## src/rtl/m3_key_cmd_decode_pkg.sv

```systemverilog
// m3_keyPkg: shared key indices, FSM state codes and timing defaults for the motor key decoder
package m3_keyPkg;
  localparam int K_START   = 0;
  localparam int K_FSTOP   = 1;
  localparam int K_INV     = 2;
  localparam int K_SPD_INC = 3;
  localparam int K_SPD_DEC = 4;
  localparam int K_PWR_INC = 5;
  localparam int K_PWR_DEC = 6;
  localparam int N_KEYS    = 7;
  localparam logic [3:0] DEB_TICKS_DEF = 4'd3;
  localparam logic [3:0] REL_TICKS_DEF = 4'd5;
  typedef enum logic [1:0] {ST_IDLE = 2'd0, ST_RUN = 2'd1, ST_FSTOP = 2'd2} state_t;
endpackage

```

## src/rtl/m3_key_cmd_decode_debounce.sv

```systemverilog
// m3_keyDebounce: one key -- 2-FF sync, tick-sampled debounce counter, stable level and press pulse
// Ports: clkI/nRstI clock and async active-low reset; tickI 100 Hz sample strobe;
// keyNi raw active-low key; stableO debounced level (1 = pressed); pressO 1-cycle pulse on press.
module m3_keyDebounce
  import m3_keyPkg::*;
#(
  parameter logic [3:0] DEB_TICKS = DEB_TICKS_DEF
) (
  input  logic clkI,
  input  logic nRstI,
  input  logic tickI,
  input  logic keyNi,
  output logic stableO,
  output logic pressO
);
  logic [1:0] sync_q;
  logic [3:0] cnt_q, cnt_d, cnt_inc;
  logic       stable_q, stable_d, press_q, differ, flip;
  always_comb begin
    differ   = ~sync_q[1] != stable_q;
    cnt_inc  = (cnt_q == 4'hF) ? cnt_q : cnt_q + 4'd1;
    flip     = tickI && differ && (cnt_inc >= DEB_TICKS);
    cnt_d    = !tickI ? cnt_q : (!differ || flip) ? 4'd0 : cnt_inc;
    stable_d = stable_q ^ flip;
  end
  always_ff @(posedge clkI or negedge nRstI) begin
    if (!nRstI) begin
      sync_q   <= 2'b11;
      cnt_q    <= 4'd0;
      stable_q <= 1'b0;
      press_q  <= 1'b0;
    end else begin
      sync_q   <= {sync_q[0], keyNi};
      cnt_q    <= cnt_d;
      stable_q <= stable_d;
      press_q  <= flip & ~stable_q;
    end
  end
  assign stableO = stable_q;
  assign pressO  = press_q;
endmodule

```

## src/rtl/m3_key_cmd_decode.sv

```systemverilog
// m3_key_cmd_decode: debounces seven motor keys and runs the idle/run/force-stop command FSM
// Ports: clkI 1 MHz clock; nRstI async active-low reset; clk100hzI 100 Hz sample wave (data);
// keyNi raw active-low keys; m3startO run request (0 = run); m3forceStopO force-stop flag;
// m3invRotateO direction level; m3speed*/m3power* debounced hold levels, live only while running.
module m3_key_cmd_decode
  import m3_keyPkg::*;
#(
  parameter logic [3:0] DEB_TICKS = DEB_TICKS_DEF,
  parameter logic [3:0] REL_TICKS = REL_TICKS_DEF
) (
  input  logic       clkI,
  input  logic       nRstI,
  input  logic       clk100hzI,
  input  logic [6:0] keyNi,
  output logic       m3startO,
  output logic       m3forceStopO,
  output logic       m3invRotateO,
  output logic       m3speedINCo,
  output logic       m3speedDECo,
  output logic       m3powerINCo,
  output logic       m3powerDECo
);
  logic [2:0]        c100_q;
  logic              tick, any_key, run_d;
  logic [N_KEYS-1:0] stable, press;
  logic [3:0]        rel_q, rel_d, rel_inc;
  state_t            state_q, state_d;
  logic              inv_q, inv_d, start_q, fstop_q, spd_inc_q, spd_dec_q, pwr_inc_q, pwr_dec_q;
  assign tick = c100_q[1] & ~c100_q[2];
  for (genvar i = 0; i < N_KEYS; i++) begin : g_key
    m3_keyDebounce #(.DEB_TICKS(DEB_TICKS)) u_deb (
      .clkI   (clkI),
      .nRstI  (nRstI),
      .tickI  (tick),
      .keyNi  (keyNi[i]),
      .stableO(stable[i]),
      .pressO (press[i])
    );
  end
  // a press pulse always coincides with its stable bit; OR-ing it in keeps the release timer honest
  assign any_key = |stable | |press;
  always_comb begin
    state_d = state_q;
    inv_d   = inv_q;
    rel_d   = 4'd0;
    rel_inc = (rel_q == 4'hF) ? rel_q : rel_q + 4'd1;
    if (state_q == ST_IDLE) begin
      state_d = press[K_START] ? ST_RUN : ST_IDLE;
      inv_d   = inv_q ^ press[K_INV];
    end else if (state_q == ST_RUN) begin
      state_d = press[K_START] ? ST_IDLE : ST_RUN;
    end else begin
      rel_d = any_key ? 4'd0 : tick ? rel_inc : rel_q;
      if (!any_key && tick && rel_inc >= REL_TICKS) begin
        state_d = ST_IDLE;
        rel_d   = 4'd0;
      end
    end
    if (press[K_FSTOP]) state_d = ST_FSTOP;
    run_d = state_d == ST_RUN;
  end
  always_ff @(posedge clkI or negedge nRstI) begin
    if (!nRstI) begin
      c100_q    <= 3'b000;
      state_q   <= ST_IDLE;
      rel_q     <= 4'd0;
      inv_q     <= 1'b0;
      start_q   <= 1'b1;
      fstop_q   <= 1'b0;
      spd_inc_q <= 1'b0;
      spd_dec_q <= 1'b0;
      pwr_inc_q <= 1'b0;
      pwr_dec_q <= 1'b0;
    end else begin
      c100_q    <= {c100_q[1:0], clk100hzI};
      state_q   <= state_d;
      rel_q     <= rel_d;
      inv_q     <= inv_d;
      start_q   <= !run_d;
      fstop_q   <= state_d == ST_FSTOP;
      spd_inc_q <= run_d & stable[K_SPD_INC] & ~stable[K_SPD_DEC];
      spd_dec_q <= run_d & stable[K_SPD_DEC] & ~stable[K_SPD_INC];
      pwr_inc_q <= run_d & stable[K_PWR_INC] & ~stable[K_PWR_DEC];
      pwr_dec_q <= run_d & stable[K_PWR_DEC] & ~stable[K_PWR_INC];
    end
  end
  assign m3startO     = start_q;
  assign m3forceStopO = fstop_q;
  assign m3invRotateO = inv_q;
  assign m3speedINCo  = spd_inc_q;
  assign m3speedDECo  = spd_dec_q;
  assign m3powerINCo  = pwr_inc_q;
  assign m3powerDECo  = pwr_dec_q;
endmodule

```

## config.mk

```make
export PLATFORM = ihp-sg13g2
export DESIGN_NAME = m3_key_cmd_decode
export DESIGN_NICKNAME = d
export VERILOG_FILES = /design/src/rtl/m3_key_cmd_decode_pkg.sv /design/src/rtl/m3_key_cmd_decode_debounce.sv /design/src/rtl/m3_key_cmd_decode.sv
export SDC_FILE = /design/constraint.sdc
export NUM_CORES = 1
export LEC_CHECK = 0
export BUFFER_PORTS_ARGS = -buffer_cell sg13g2_buf_2
export CORE_ASPECT_RATIO = 1.25
export CORE_UTILIZATION = 58
export CTS_CLUSTER_SIZE = 7
export DETAILED_ROUTE_END_ITERATION = 6
export HOLD_SLACK_MARGIN = 0.1
export PLACE_DENSITY = 0.86
export SLEW_MARGIN = 15
export SYNTH_ARGS = -nofsm -noshare
export SYNTH_HDL_FRONTEND = slang
export SYNTH_SLANG_ARGS = --single-unit
```

## constraint.sdc

```tcl
create_clock -name clkI -period 1.2 [get_ports clkI]
set_input_delay 0.12 -clock clkI [delete_from_list [all_inputs] [get_ports clkI]]
set_output_delay 0.12 -clock clkI [all_outputs]
set_load 0.02 [all_outputs]
```

## ihp-sg13g2_excerpts/config.mk

```make
# From ihp-sg13g2/config.mk (excerpt)
# The design's config.mk overrides what is set with ?=.
export DONT_USE_CELLS += \
sg13g2_lgcp_1 \
sg13g2_sighold \
sg13g2_slgcp_1 \
sg13g2_dfrbp_2
export IO_PLACER_V ?= Metal2
export IO_PLACER_H ?= Metal3
export CORE_MARGIN ?= 17.5
export PLACE_DENSITY ?= 0.65
export MIN_ROUTING_LAYER    ?= Metal2
export MAX_ROUTING_LAYER    ?= Metal5
```

## ihp-sg13g2_excerpts/tech.lef

```lef
# From ihp-sg13g2/lef/sg13g2_tech.lef (excerpt)
LAYER Metal1
  TYPE ROUTING ;
  DIRECTION HORIZONTAL ;
  PITCH 0.42 ;
  WIDTH 0.16 ;
END Metal1
LAYER Metal2
  TYPE ROUTING ;
  DIRECTION VERTICAL ;
  PITCH 0.48 ;
  WIDTH 0.20 ;
END Metal2
LAYER Metal3
  TYPE ROUTING ;
  DIRECTION HORIZONTAL ;
  PITCH 0.42 ;
  WIDTH 0.20 ;
END Metal3
LAYER Metal4
  TYPE ROUTING ;
  DIRECTION VERTICAL ;
  PITCH 0.48 ;
  WIDTH 0.20 ;
END Metal4
LAYER Metal5
  TYPE ROUTING ;
  DIRECTION HORIZONTAL ;
  PITCH 0.42 ;
  WIDTH 0.20 ;
END Metal5
# From ihp-sg13g2/lef/sg13g2_stdcell.lef (excerpt)
SITE CoreSite
  CLASS CORE ;
  SIZE 0.48 BY 3.78 ;
END CoreSite
```

## ihp-sg13g2_excerpts/setRC.tcl

```tcl
# From ihp-sg13g2/setRC.tcl (excerpt)
# kohm/um and pF/um, for estimates until the routed wires are extracted.
set_layer_rc -layer Metal2 -resistance 2.53519E-03 -capacitance 1.69121E-04
set_layer_rc -layer Metal3 -resistance 1.54329E-03 -capacitance 1.82832E-04
set_layer_rc -layer Metal4 -resistance 6.31424E-04 -capacitance 1.66454E-04
set_layer_rc -layer Metal5 -resistance 6.84051E-04 -capacitance 8.57431E-05
set_wire_rc -signal -resistance 2.07259E-03 -capacitance 1.73072E-04
set_wire_rc -clock -resistance 2.48603E-03 -capacitance 1.44812E-04
```

## ihp-sg13g2_excerpts/cells.lib

```liberty
/* Excerpt of the cell library that the flow read, with its values unchanged. Cells: for some kinds
   of gate, the type with the most instances after synthesis (run 1). It also covers part of the
   worst setup path after synthesis (run 1). Delay tables are given for some arcs of that path, cut
   to the rows and columns near its slews and loads. Everything else is left out. */
/* ihp-sg13g2/lib/sg13g2_stdcell_typ_1p20V_25C.lib */
library (sg13g2_stdcell_typ_1p20V_25C) {
  delay_model : table_lookup;
  capacitive_load_unit (1,pf);
  leakage_power_unit : "1pW";
  time_unit : "1ns";
  voltage_unit : "1V";
  nom_temperature : 25;
  nom_voltage : 1.2;
  operating_conditions (sg13g2_stdcell_typ_1p20V_25C) {
    process : 1;
    temperature : 25;
    voltage : 1.2;
  }
  lu_table_template (TIMING_DELAY_7x7ds1) {
    variable_1 : input_net_transition;
    variable_2 : total_output_net_capacitance;
  }
  cell (sg13g2_and4_1) {
    area : 14.5152;
    pin (X) {
      direction : "output";
      function : "(A*B*C*D)";
      max_capacitance : 0.3;
      timing () {
        related_pin : "B";
        timing_sense : positive_unate;
        timing_type : combinational;
        cell_rise (TIMING_DELAY_7x7ds1) {
          index_1 ("0.0966, 0.174, 0.3294");
          index_2 ("0.001, 0.0234, 0.039");
          values ( \
            "0.157046, 0.240545, 0.285983", \
            "0.18056, 0.26552, 0.311143", \
            "0.217087, 0.304998, 0.350972" \
          );
        }
      }
    }
    pin (A) {
      direction : "input";
      capacitance : 0.00236977;
    }
    pin (B) {
      direction : "input";
      capacitance : 0.00249579;
    }
    pin (C) {
      direction : "input";
      capacitance : 0.00249119;
    }
    pin (D) {
      direction : "input";
      capacitance : 0.00249915;
    }
  }
  cell (sg13g2_dfrbpq_1) {
    area : 48.9888;
    cell_leakage_power : 510.516;
    pin (Q) {
      direction : "output";
      function : "IQ";
      max_capacitance : 0.3;
      timing () {
        related_pin : "CLK";
        timing_sense : non_unate;
        timing_type : rising_edge;
        cell_fall (TIMING_DELAY_7x7ds1) {
          index_1 ("0.0186, 0.0966");
          index_2 ("0.001, 0.0234");
          values ( \
            "0.154285, 0.209118", \
            "0.191894, 0.246853" \
          );
        }
      }
    }
    pin (CLK) {
      direction : "input";
      capacitance : 0.00276968;
    }
    pin (D) {
      direction : "input";
      capacitance : 0.00141962;
    }
    pin (RESET_B) {
      direction : "input";
      capacitance : 0.00508666;
    }
    ff (IQ,IQN) {
      clear : "RESET_B'";
      clocked_on : "CLK";
      next_state : "D";
    }
  }
  cell (sg13g2_inv_1) {
    area : 5.4432;
    cell_leakage_power : 63.0032;
    pin (Y) {
      direction : "output";
      function : "!(A)";
      max_capacitance : 0.3;
    }
    pin (A) {
      direction : "input";
      capacitance : 0.00286745;
    }
  }
  cell (sg13g2_nand2_1) {
    area : 7.2576;
    cell_leakage_power : 81.2456;
    pin (Y) {
      direction : "output";
      function : "!(A*B)";
      max_capacitance : 0.3;
    }
    pin (A) {
      direction : "input";
      capacitance : 0.00288593;
    }
    pin (B) {
      direction : "input";
      capacitance : 0.00297812;
    }
  }
  cell (sg13g2_nand3_1) {
    area : 9.072;
    pin (Y) {
      direction : "output";
      function : "!(A*B*C)";
      max_capacitance : 0.3;
      timing () {
        related_pin : "B";
        timing_sense : negative_unate;
        timing_type : combinational;
        cell_fall (TIMING_DELAY_7x7ds1) {
          index_1 ("0.0186, 0.0966");
          index_2 ("0.001, 0.0234");
          values ( \
            "0.0533148, 0.188643", \
            "0.0793009, 0.223065" \
          );
        }
      }
    }
    pin (A) {
      direction : "input";
      capacitance : 0.00287977;
    }
    pin (B) {
      direction : "input";
      capacitance : 0.00300949;
    }
    pin (C) {
      direction : "input";
      capacitance : 0.00297917;
    }
  }
  cell (sg13g2_nor3_1) {
    area : 9.072;
    cell_leakage_power : 95.0841;
    pin (Y) {
      direction : "output";
      function : "!(A+B+C)";
      max_capacitance : 0.3;
    }
    pin (A) {
      direction : "input";
      capacitance : 0.00301098;
    }
    pin (B) {
      direction : "input";
      capacitance : 0.00302226;
    }
    pin (C) {
      direction : "input";
      capacitance : 0.00289876;
    }
  }
  cell (sg13g2_nor3_2) {
    area : 16.3296;
    pin (Y) {
      direction : "output";
      function : "!(A+B+C)";
      max_capacitance : 0.6;
      timing () {
        related_pin : "A";
        timing_sense : negative_unate;
        timing_type : combinational;
        cell_rise (TIMING_DELAY_7x7ds1) {
          index_1 ("0.0966, 0.174, 0.3294");
          index_2 ("0.001, 0.0468");
          values ( \
            "0.0948904, 0.301871", \
            "0.109775, 0.323608", \
            "0.128533, 0.362803" \
          );
        }
      }
    }
    pin (A) {
      direction : "input";
      capacitance : 0.00575969;
    }
    pin (B) {
      direction : "input";
      capacitance : 0.0057518;
    }
    pin (C) {
      direction : "input";
      capacitance : 0.00557185;
    }
  }
  cell (sg13g2_nor4_2) {
    area : 21.7728;
    pin (Y) {
      direction : "output";
      function : "!(A+B+C+D)";
      max_capacitance : 0.6;
      timing () {
        related_pin : "A";
        timing_sense : negative_unate;
        timing_type : combinational;
        cell_rise (TIMING_DELAY_7x7ds1) {
          index_1 ("0.0186, 0.0966, 0.174");
          index_2 ("0.001, 0.0468");
          values ( \
            "0.111204, 0.386114", \
            "0.13666, 0.41212", \
            "0.153314, 0.431654" \
          );
        }
      }
    }
    pin (A) {
      direction : "input";
      capacitance : 0.00575888;
    }
    pin (B) {
      direction : "input";
      capacitance : 0.00571716;
    }
    pin (C) {
      direction : "input";
      capacitance : 0.00567206;
    }
    pin (D) {
      direction : "input";
      capacitance : 0.00553397;
    }
  }
}
```

* Yosys cells after proc, flatten, opt, wreduce, memory -nomap -nowiden
Cells that the tools add are included.
Cells by class: add/sub/neg operators 8, order comparisons 8, equality and inequality tests 18, muxes and demuxes 26, bitwise logic cells 40, reductions and logical operators 36
Operators with widths (count):
- $mux 4 | 20
- $add 4x1->4 const B | 8
- $eq 4x4->1 const B | 8
- $ge 4x2->1 const B | 7
- $and 1x1->1 | 16
- $logic_and 1x1->1 | 16
- $not 1->1 | 15
- $reduce_or 7->1 | 2
- $logic_not 1->1 | 9
- $mux 2 | 4
- $xor 1x1->1 | 8
- $logic_or 1x1->1 | 7
- $ne 1x1->1 | 7
- $reduce_bool 5->1 | 1
- $eq 2x1->1 const B | 2
- $ge 4x3->1 const B | 1
- $eq 2x2->1 const B | 1
- $logic_not 2->1 | 1
- $mux 1 | 2
- $or 1x1->1 | 1
Storage, ports and cells: bits in registers 72, input port bits 10, output and inout bits 7, logic and storage cells 174

* Logic depth before layout (Yosys ltp)
Gate-level depths: netlist (run 1).
depth after elaboration 12, mapped depth 5

* Hierarchy
Synthesis (run 1) repeated with hierarchy kept, for this count alone.
Second synthesis, totals: cell total of the unflattened synthesis 248, area total of the unflattened synthesis 5252.7 um^2
Modules (own cells, without submodules):
- m3_keyDebounce | times used 7, cells an instance 27, area each 577.0 um^2
- m3_key_cmd_decode | times used 1, cells an instance 59, area each 1213.8 um^2

* Least setup slack after synthesis (run 1)
OpenSTA, ideal clock, no wires.
path type reg2reg, start reg g_key[3].u_deb.stable_q, end reg rel_q[1], library setup time 0.126 ns, arrival time 0.759 ns, slack 0.314 ns, stages on the path, launching flop included 5, path buffers 0, clock period less this slack 0.886 ns, path through dfrbpq_1 > nor4_2 > and4_1 > nand3_1 > nor3_2
Between the ends: longest elaborated chain between the ends 8
RTL lines:
- start, declared | RTL line m3_key_cmd_decode_debounce.sv:18 | logic stable_q, stable_d, press_q, differ, flip;
- start signal, assigned | RTL line m3_key_cmd_decode_debounce.sv:35 | stable_q <= stable_d;
- $reduce_or 7->1 (*) | RTL line m3_key_cmd_decode.sv:41 | assign any_key = |stable | |press;
- $or 1x1->1 (*) | RTL line m3_key_cmd_decode.sv:41
- $logic_not 1->1 | RTL line m3_key_cmd_decode.sv:54 | if (!any_key && tick && rel_inc >= REL_TICKS) begin
- $logic_and 1x1->1 (2 in series) | RTL line m3_key_cmd_decode.sv:54
- $mux 4 | RTL line m3_key_cmd_decode.sv:54
- $mux 4 | RTL line m3_key_cmd_decode.sv:50 | end else if (state_q == ST_RUN) begin
- $mux 4 | RTL line m3_key_cmd_decode.sv:47 | if (state_q == ST_IDLE) begin
- end signal, assigned | RTL line m3_key_cmd_decode.sv:77 | rel_q <= rel_d;
- end, declared | RTL line m3_key_cmd_decode.sv:26 | logic [3:0] rel_q, rel_d, rel_inc;
Mark *: on every way between the ends. The rest lies on a longest branch, timed or not. A chain may end at the register's enable or synchronous reset.

* Worst setup path after layout (run 1)
Ends and elaborated chain as after synthesis.

* Use of the excerpt's cells after synthesis (run 1)
Instances and area:
- dfrbpq_1 | count 72, area of all instances 3527.2 um^2
- nand2_1 | count 24, area of all instances 174.2 um^2
- nor3_1 | count 19, area of all instances 172.4 um^2
- inv_1 | count 18, area of all instances 98.0 um^2
- nand3_1 | count 4, area of all instances 36.3 um^2
- nor4_2 | count 3, area of all instances 65.3 um^2
- and4_1 | count 3, area of all instances 43.5 um^2
- nor3_2 | count 1, area of all instances 16.3 um^2
- types not in the excerpt (16) | count 79, area of all instances 870.9 um^2
- all cells | count 223, area of all instances 5004.1 um^2

* Slew, load and delay along the worst setup path after synthesis (run 1)
OpenSTA, ideal clock, no wires.
Launch: path type reg2reg, clock arrival at the launching flip-flop 0.0000 ns
Arc by arc:
- dfrbpq_1 | pins CLK->Q, transitions rise->fall, slew at the input 0.0000 ns, load capacitance 0.0201 pF, arc delay 0.1920 ns, output arrival 0.1920 ns
- nor4_2 | pins A->Y, transitions fall->rise, slew at the input 0.0692 ns, load capacitance 0.0056 pF, arc delay 0.1556 ns, output arrival 0.3477 ns
- and4_1 | pins B->X, transitions rise->rise, slew at the input 0.1126 ns, load capacitance 0.0056 pF, arc delay 0.1793 ns, output arrival 0.5270 ns
- nand3_1 | pins B->Y, transitions rise->fall, slew at the input 0.0499 ns, load capacitance 0.0117 pF, arc delay 0.1303 ns, output arrival 0.6572 ns
- nor3_2 | pins A->Y, transitions fall->rise, slew at the input 0.1242 ns, load capacitance 0.0014 pF, arc delay 0.1021 ns, output arrival 0.7593 ns
End of the path: arrival time 0.7593 ns, data required time 1.0736 ns, slack 0.3143 ns

==> reports/summary.txt, run 1 <==
Crit-path slowest cell - dfrbpq_1
Routability Congestion - 0.465
VDD IR max - 5.77 mV
Top delay family on crit path - simple AND/OR/NAND/NOR gates
Sequential fraction of the synthesis area - 70.5%
Critical Path AT - 1.27 ns
Fraction of layout cells with a size suffix above 1 - 14.3%
Final setup violation count - 0
Antenna Nets Post-Route - 0
Failing checks - fanout limit
Critical Path Source Type - flip-flop
Post-synth top area cell - dfrbpq_1
Post-route minimum period - 1.07 ns
Worst-path cell chain - nor4_2 > and4_1 > nand3_1 > nor3_2
Max clock buf depth - 2
Diode count - 0
Outcome - complete, but fails checks
Register area - 0.00353 mm2
Endpoints failing hold - 0
Total number of vias - 1,776
Row Count - 27
Initial antenna violation count - 0
Synth warnings - 1
Flops & latches, synth - 72
Relative slew slack - 90.8%
Critical path's largest stage delay - 0.24 ns
CTS clk-pin slew, worst paths - 0.03 ns
Area share of the largest cell type after synthesis - 70.5%
Clk_skew - 0.00434 ns
Avg Inst Size Synth - 22.4 um2
Most used DFF post-synth - dfrbpq_1
Max-fanout violation count - 1
Max-Cap Viols - 0
Cell area after technology mapping - 0.00500 mm2
Vias in the first global route - 1,812
Insertion delay to the later sink of the worst-skew pair - 0.33 ns
DRC - 0
Port buffer count - 16
RSZ-0062 raised after global routing - false
GRT busiest layer - Metal2
Filler Cell Count - 353
Setup CP Type - flip-flop to flip-flop
Metal4 usage in global routing - 0%
Design Area, Final - 0.00588 mm2
Syn Nets - 233
Final #Nets - 297
Core ar. - 0.00843 mm2
Synth cell types - 24
Post-cts resize count - 0
DP Area - 0.00529 mm2
Fin crit share - 89.5%
Tot GR Track Use - 6.35%
Largest net degree at the start of global routing - 17
Grt total ovfl - 0
Crit-path max FO - 5
Main area contributors after synthesis - dfrbpq_1 70%, nand2_1 3.5%, nor3_1 3.4%
Top post-synthesis cells by count - 72 x dfrbpq_1, 24 x nand2_1, 19 x nor3_1
Slew Viols, Final - 0
Violation count after the first detailed-route iteration - 167
Final WL - 6690 um
Critical path required time - 1.40 ns
Tap cells - 0
CTS tree - done
Static leakage - 202 nW
Power Density - 1080 mW/mm2
First-pass GRT wire length - 11,300 um
Critical Path End Type - flip-flop
Ports - 17
Initial cell density of the core - 59.4%
DP HPWL - 4750 um
Die width - 118 um
Drt first pass iters - 4
CTS H-tree lvls - 4
Setup tns final - 0 ns
Min-delay worst type - flip-flop to flip-flop
Clk root buf - buf_4
Metal2 Usage GRT - 17.8%
Die ar. - 0.0164 mm2
Worst Tran Pin Value - 0.231 ns
Vias/cell - 6.06
Top-count cell post-synth - dfrbpq_1
Metal3 Usage GRT - 8.73%
Post-synthesis cell count - 223
Multi-input gate area - 0.00133 mm2
Area growth syn-to-layout - 17.4%
Total CTS buffers - 17
DR WL/cell - 22.8 um
Buf+Inv Stages, Crit Path - 0
F_max - 931 MHz
Sink Count - 72
Die height - 139 um
-- where the power goes --
group | switching (mW) | internal [mW] | total (mW)
clock | 0.612 | 1.02 | 1.63
sequential | 0.236 | 3.81 | 4.05
combinational | 0.339 | 0.339 | 0.678
total | 1.19 | 5.18 | 6.36
-- cells by family after synthesis --
kind of cell / Yosys count / share of synthesized area [%]
and+or+nand+nor: 90 / 16.9
AOI/OAI and AO/OA: 20 / 4.13
buffers and inverters: 24 / 2.97
xor gates and xnor gates: 9 / 2.61
DFF: 72 / 70.5
muxes: 8 / 2.94
-- layout by cell type (no fill, tap or decap), drive strengths merged --
cell / n
nor2: 9
nor2b: 2
and4: 3
nand3b: 1
dfrbpq: 72
nand4: 1
nand2: 24
o21ai: 12
xor2: 9
nand2b: 2
mux2: 8
a21oi: 1
nor4: 6
and2: 14
nor3: 20
and3: 4
a21o: 7
buf: 59
nand3: 4
dlygate4sd3: 9
inv: 26
-- per-layer routing --
metal,vias up,routed length (um)
Metal3,59,2490
Metal4,0,383
Metal2,779,3820
Metal5,-,0
Metal1,938,-
-- path summary, 6_finish.rpt --
check                                                        start                            endpoint  slack [ns]  cells after the start
min in group asynchronous                                    nRstI                state_q[1]$_DFF_PN0_        0.40                      2
worst max-delay path              g_key[3].u_deb.stableO$_DFF_PN0_                rel_q[1]$_DFFE_PN0P_        0.13                      4
worst max register to register    g_key[3].u_deb.stableO$_DFF_PN0_                rel_q[1]$_DFFE_PN0P_        0.13                      4
worst min-delay path            g_key[6].u_deb.sync_q[0]$_DFF_PN1_  g_key[6].u_deb.sync_q[1]$_DFF_PN1_        0.19                      0
max in group asynchronous                                    nRstI               m3powerINCo$_DFF_PN0_        0.37                      4
worst min register to register  g_key[6].u_deb.sync_q[0]$_DFF_PN1_  g_key[6].u_deb.sync_q[1]$_DFF_PN1_        0.19                      0
-- cell type report --
class                   count  area share, %
clock buffers              17           6.67
clock inverters             8          0.741
inverters                  18           1.67
multi-input cells         127           22.6
flip-flops and latches     72           60.0
repair buffers             51           8.31
-- registers in the layout (all words and copies together) (netlist names) --
name / cells
m3forceStopO: 1
m3speedDECo: 1
rel_q: 4
g_key.u_deb.stableO: 7
state_q: 2
m3powerDECo: 1
m3invRotateO: 1
m3speedINCo: 1
g_key.u_deb.cnt_q: 28
g_key.u_deb.sync_q: 14
c100_q: 3
m3startO: 1
g_key.u_deb.pressO: 7
m3powerINCo: 1
-- metrics by stage --
step	total power [mW]	utilization (%)	hold slack [ns]	worst slack, ns	std cells
after global routing	6.63	69.7	0.203	0.0450	293
after CTS	6.40	69.7	0.194	0.134	293
after global placement	4.69	62.8	0.184	0.207	259
after detailed placement	4.74	62.8	0.185	0.184	259
after floorplan	4.49	-	0.152	0.314	223
final	6.36	69.7	0.193	0.125	293
-- what timing repair did --
action,4_1_cts,5_1_grt
hold endpoints to repair,12,0
hold buffers,9,0
setup buffers,0,0
endpoints found under the setup margin,0,0
Note: power is estimated with default switching activity, not from simulation.
==> inputs of run 2 (changes only) <==
- CORE_MARGIN: default -> 18
- SKIP_CTS_REPAIR_TIMING: default -> 1
==> reports/summary.txt, run 2 (synthesized netlist as in run 1, its figures left out) <==
Failing checks - fanout limit
VDD IR max - 6.62 mV
Final WL - 6490 um
Critical Path Source Type - flip-flop
Min-delay worst type - flip-flop to flip-flop
Core ar. - 0.00843 mm2
Reg2reg end - rel_q[1]$_DFFE_PN0P_
Leading cell type in the layout, fill and taps excluded - dfrbpq_1
Vias in the first global route - 1,719
Outcome - complete, but fails checks
Critical path required time - 1.40 ns
Antenna Nets Post-Route - 0
Largest net degree at the start of global routing - 17
DP HPWL - 4650 um
CTS tree - done
Max-Cap Viols - 0
Setup CP Type - flip-flop to flip-flop
Tap cells - 0
Crit-path max FO - 5
CTS clk-pin slew, worst paths - 0.03 ns
Biggest regs - g_key.u_deb.cnt_q x28, g_key.u_deb.sync_q x14
Worst Tran Pin Value - 0.256 ns
Power Total - 6.36 mW
Total CTS buffers - 17
Max clock buf depth - 2
DR WL/cell - 22.4 um
Multi-input gate area - 0.00133 mm2
Total number of vias - 1,694
Insertion delay to the later sink of the worst-skew pair - 0.33 ns
Sink Count - 72
Diode count - 0
Final setup violation count - 0
Hold Path Stages - 0
Initial cell density of the core - 59.4%
Port buffer count - 16
Worst Hold Margin - 0.192 ns
Relative slew slack - 89.8%
Critical Path End Type - flip-flop
Power Density - 1080 mW/mm2
F_max - 983 MHz
Static leakage - 202 nW
Endpoints failing hold - 0
Fraction of layout cells with a size suffix above 1 - 13.8%
Commonest cells after routing, fill and taps aside - 72 x dfrbpq_1, 26 x inv_1, 24 x nand2_1
RSZ-0062 raised after global routing - false
Reg2reg setup slack - 0.18 ns
First-pass GRT wire length - 10,600 um
Grt total ovfl - 0
Clk_skew - 0.00279 ns
CTS H-tree lvls - 4
Die ar. - 0.0167 mm2
Critical Path AT - 1.22 ns
Ports - 17
Initial antenna violation count - 0
Post-Place Cells - 256
Area growth syn-to-layout - 17.2%
Biggest register - g_key.u_deb.cnt_q
Setup tns final - 0 ns
Violation count after the first detailed-route iteration - 99
Filler Cell Count - 358
Register area - 0.00353 mm2
Die width - 119 um
Routability Congestion - 0.466
Max FFs per register - 28
Fin crit share - 84.8%
Final #Nets - 294
Die height - 140 um
Row Count - 27
Clk root buf - buf_4
Drt first pass iters - 4
Slew Viols, Final - 0
Tot GR Track Use - 5.92%
DRC - 0
Vias/cell - 5.84
Max-fanout violation count - 1
Post-route minimum period - 1.02 ns
Fin util - 69.6%
Hold path startpoint - g_key[6].u_deb.sync_q[0]$_DFF_PN1_
Crit Reg-Reg Startpoint - g_key[3].u_deb.stableO$_DFF_PN0_
Non-Filler Instances - 290
Hold Path End - g_key[6].u_deb.sync_q[1]$_DFF_PN1_
Worst r2r path cells - 4
==> run 2: changes by cell type in the layout (fill, tap and decap cells not counted) <==
cell,previous run,this run
buf_2,20,17
buf_1,22,21
buf_8,16,17
==> run 2: layout make-up <==
type,instances,share of cell area [%]
clock buffer,17,6.68
multi-input combinational,127,22.6
inverter,18,1.67
sequential,72,60.1
timing repair buffer,48,8.13
clock inverter,8,0.742
==> run 2: stage by stage <==
stage               setup WS (ns)  cell area (um2)
CTS                         0.185             5720
detailed placement          0.197             5280
finish                      0.182             5870
global placement            0.217             5280
floorplan                   0.314             5000
global route               0.0936             5870
==> run 2: worst max-delay path by stage <==
| stage | endpoint | depth (start not counted) | startpoint |
|---|---|---|---|
| 6_report | rel_q[1]$_DFFE_PN0P_ | 4 | g_key[3].u_deb.stableO$_DFF_PN0_ |
| 2_1_floorplan | rel_q[1]$_DFFE_PN0P_ | 4 | g_key[3].u_deb.stableO$_DFF_PN0_ |
| 4_1_cts | g_key[5].u_deb.cnt_q[1]$_DFFE_PN0P_ | 4 | c100_q[1]$_DFF_PN0_ |
| 3_3_place_gp | rel_q[1]$_DFFE_PN0P_ | 4 | g_key[3].u_deb.stableO$_DFF_PN0_ |
| 3_5_place_dp | rel_q[1]$_DFFE_PN0P_ | 4 | g_key[3].u_deb.stableO$_DFF_PN0_ |
| 5_1_grt | g_key[2].u_deb.cnt_q[0]$_DFFE_PN0P_ | 5 | c100_q[1]$_DFF_PN0_ |
==> run 2: worst max-delay path, stage by stage, from the launching register on <==
cell,delay (ns)
dfrbpq_1,0.23
nor4_2,0.19
and4_1,0.20
nand3_1,0.16
nor3_2,0.11
==> run 2: power by group <==
group | internal (mW) | switching [mW]
Combinational | 0.339 | 0.339
Sequential | 3.81 | 0.237
Clock | 1.02 | 0.603
Total | 5.18 | 1.18
==> run 2: metal layers <==
layer	part of all wire [%]	GRT usage, %	up-vias	wire, um
Metal3	36	7.70	28	2320
Metal5	0	0	-	0
Metal1	-	-	935	-
Metal4	2.4	0	0	153
Metal2	62	17.1	731	4020
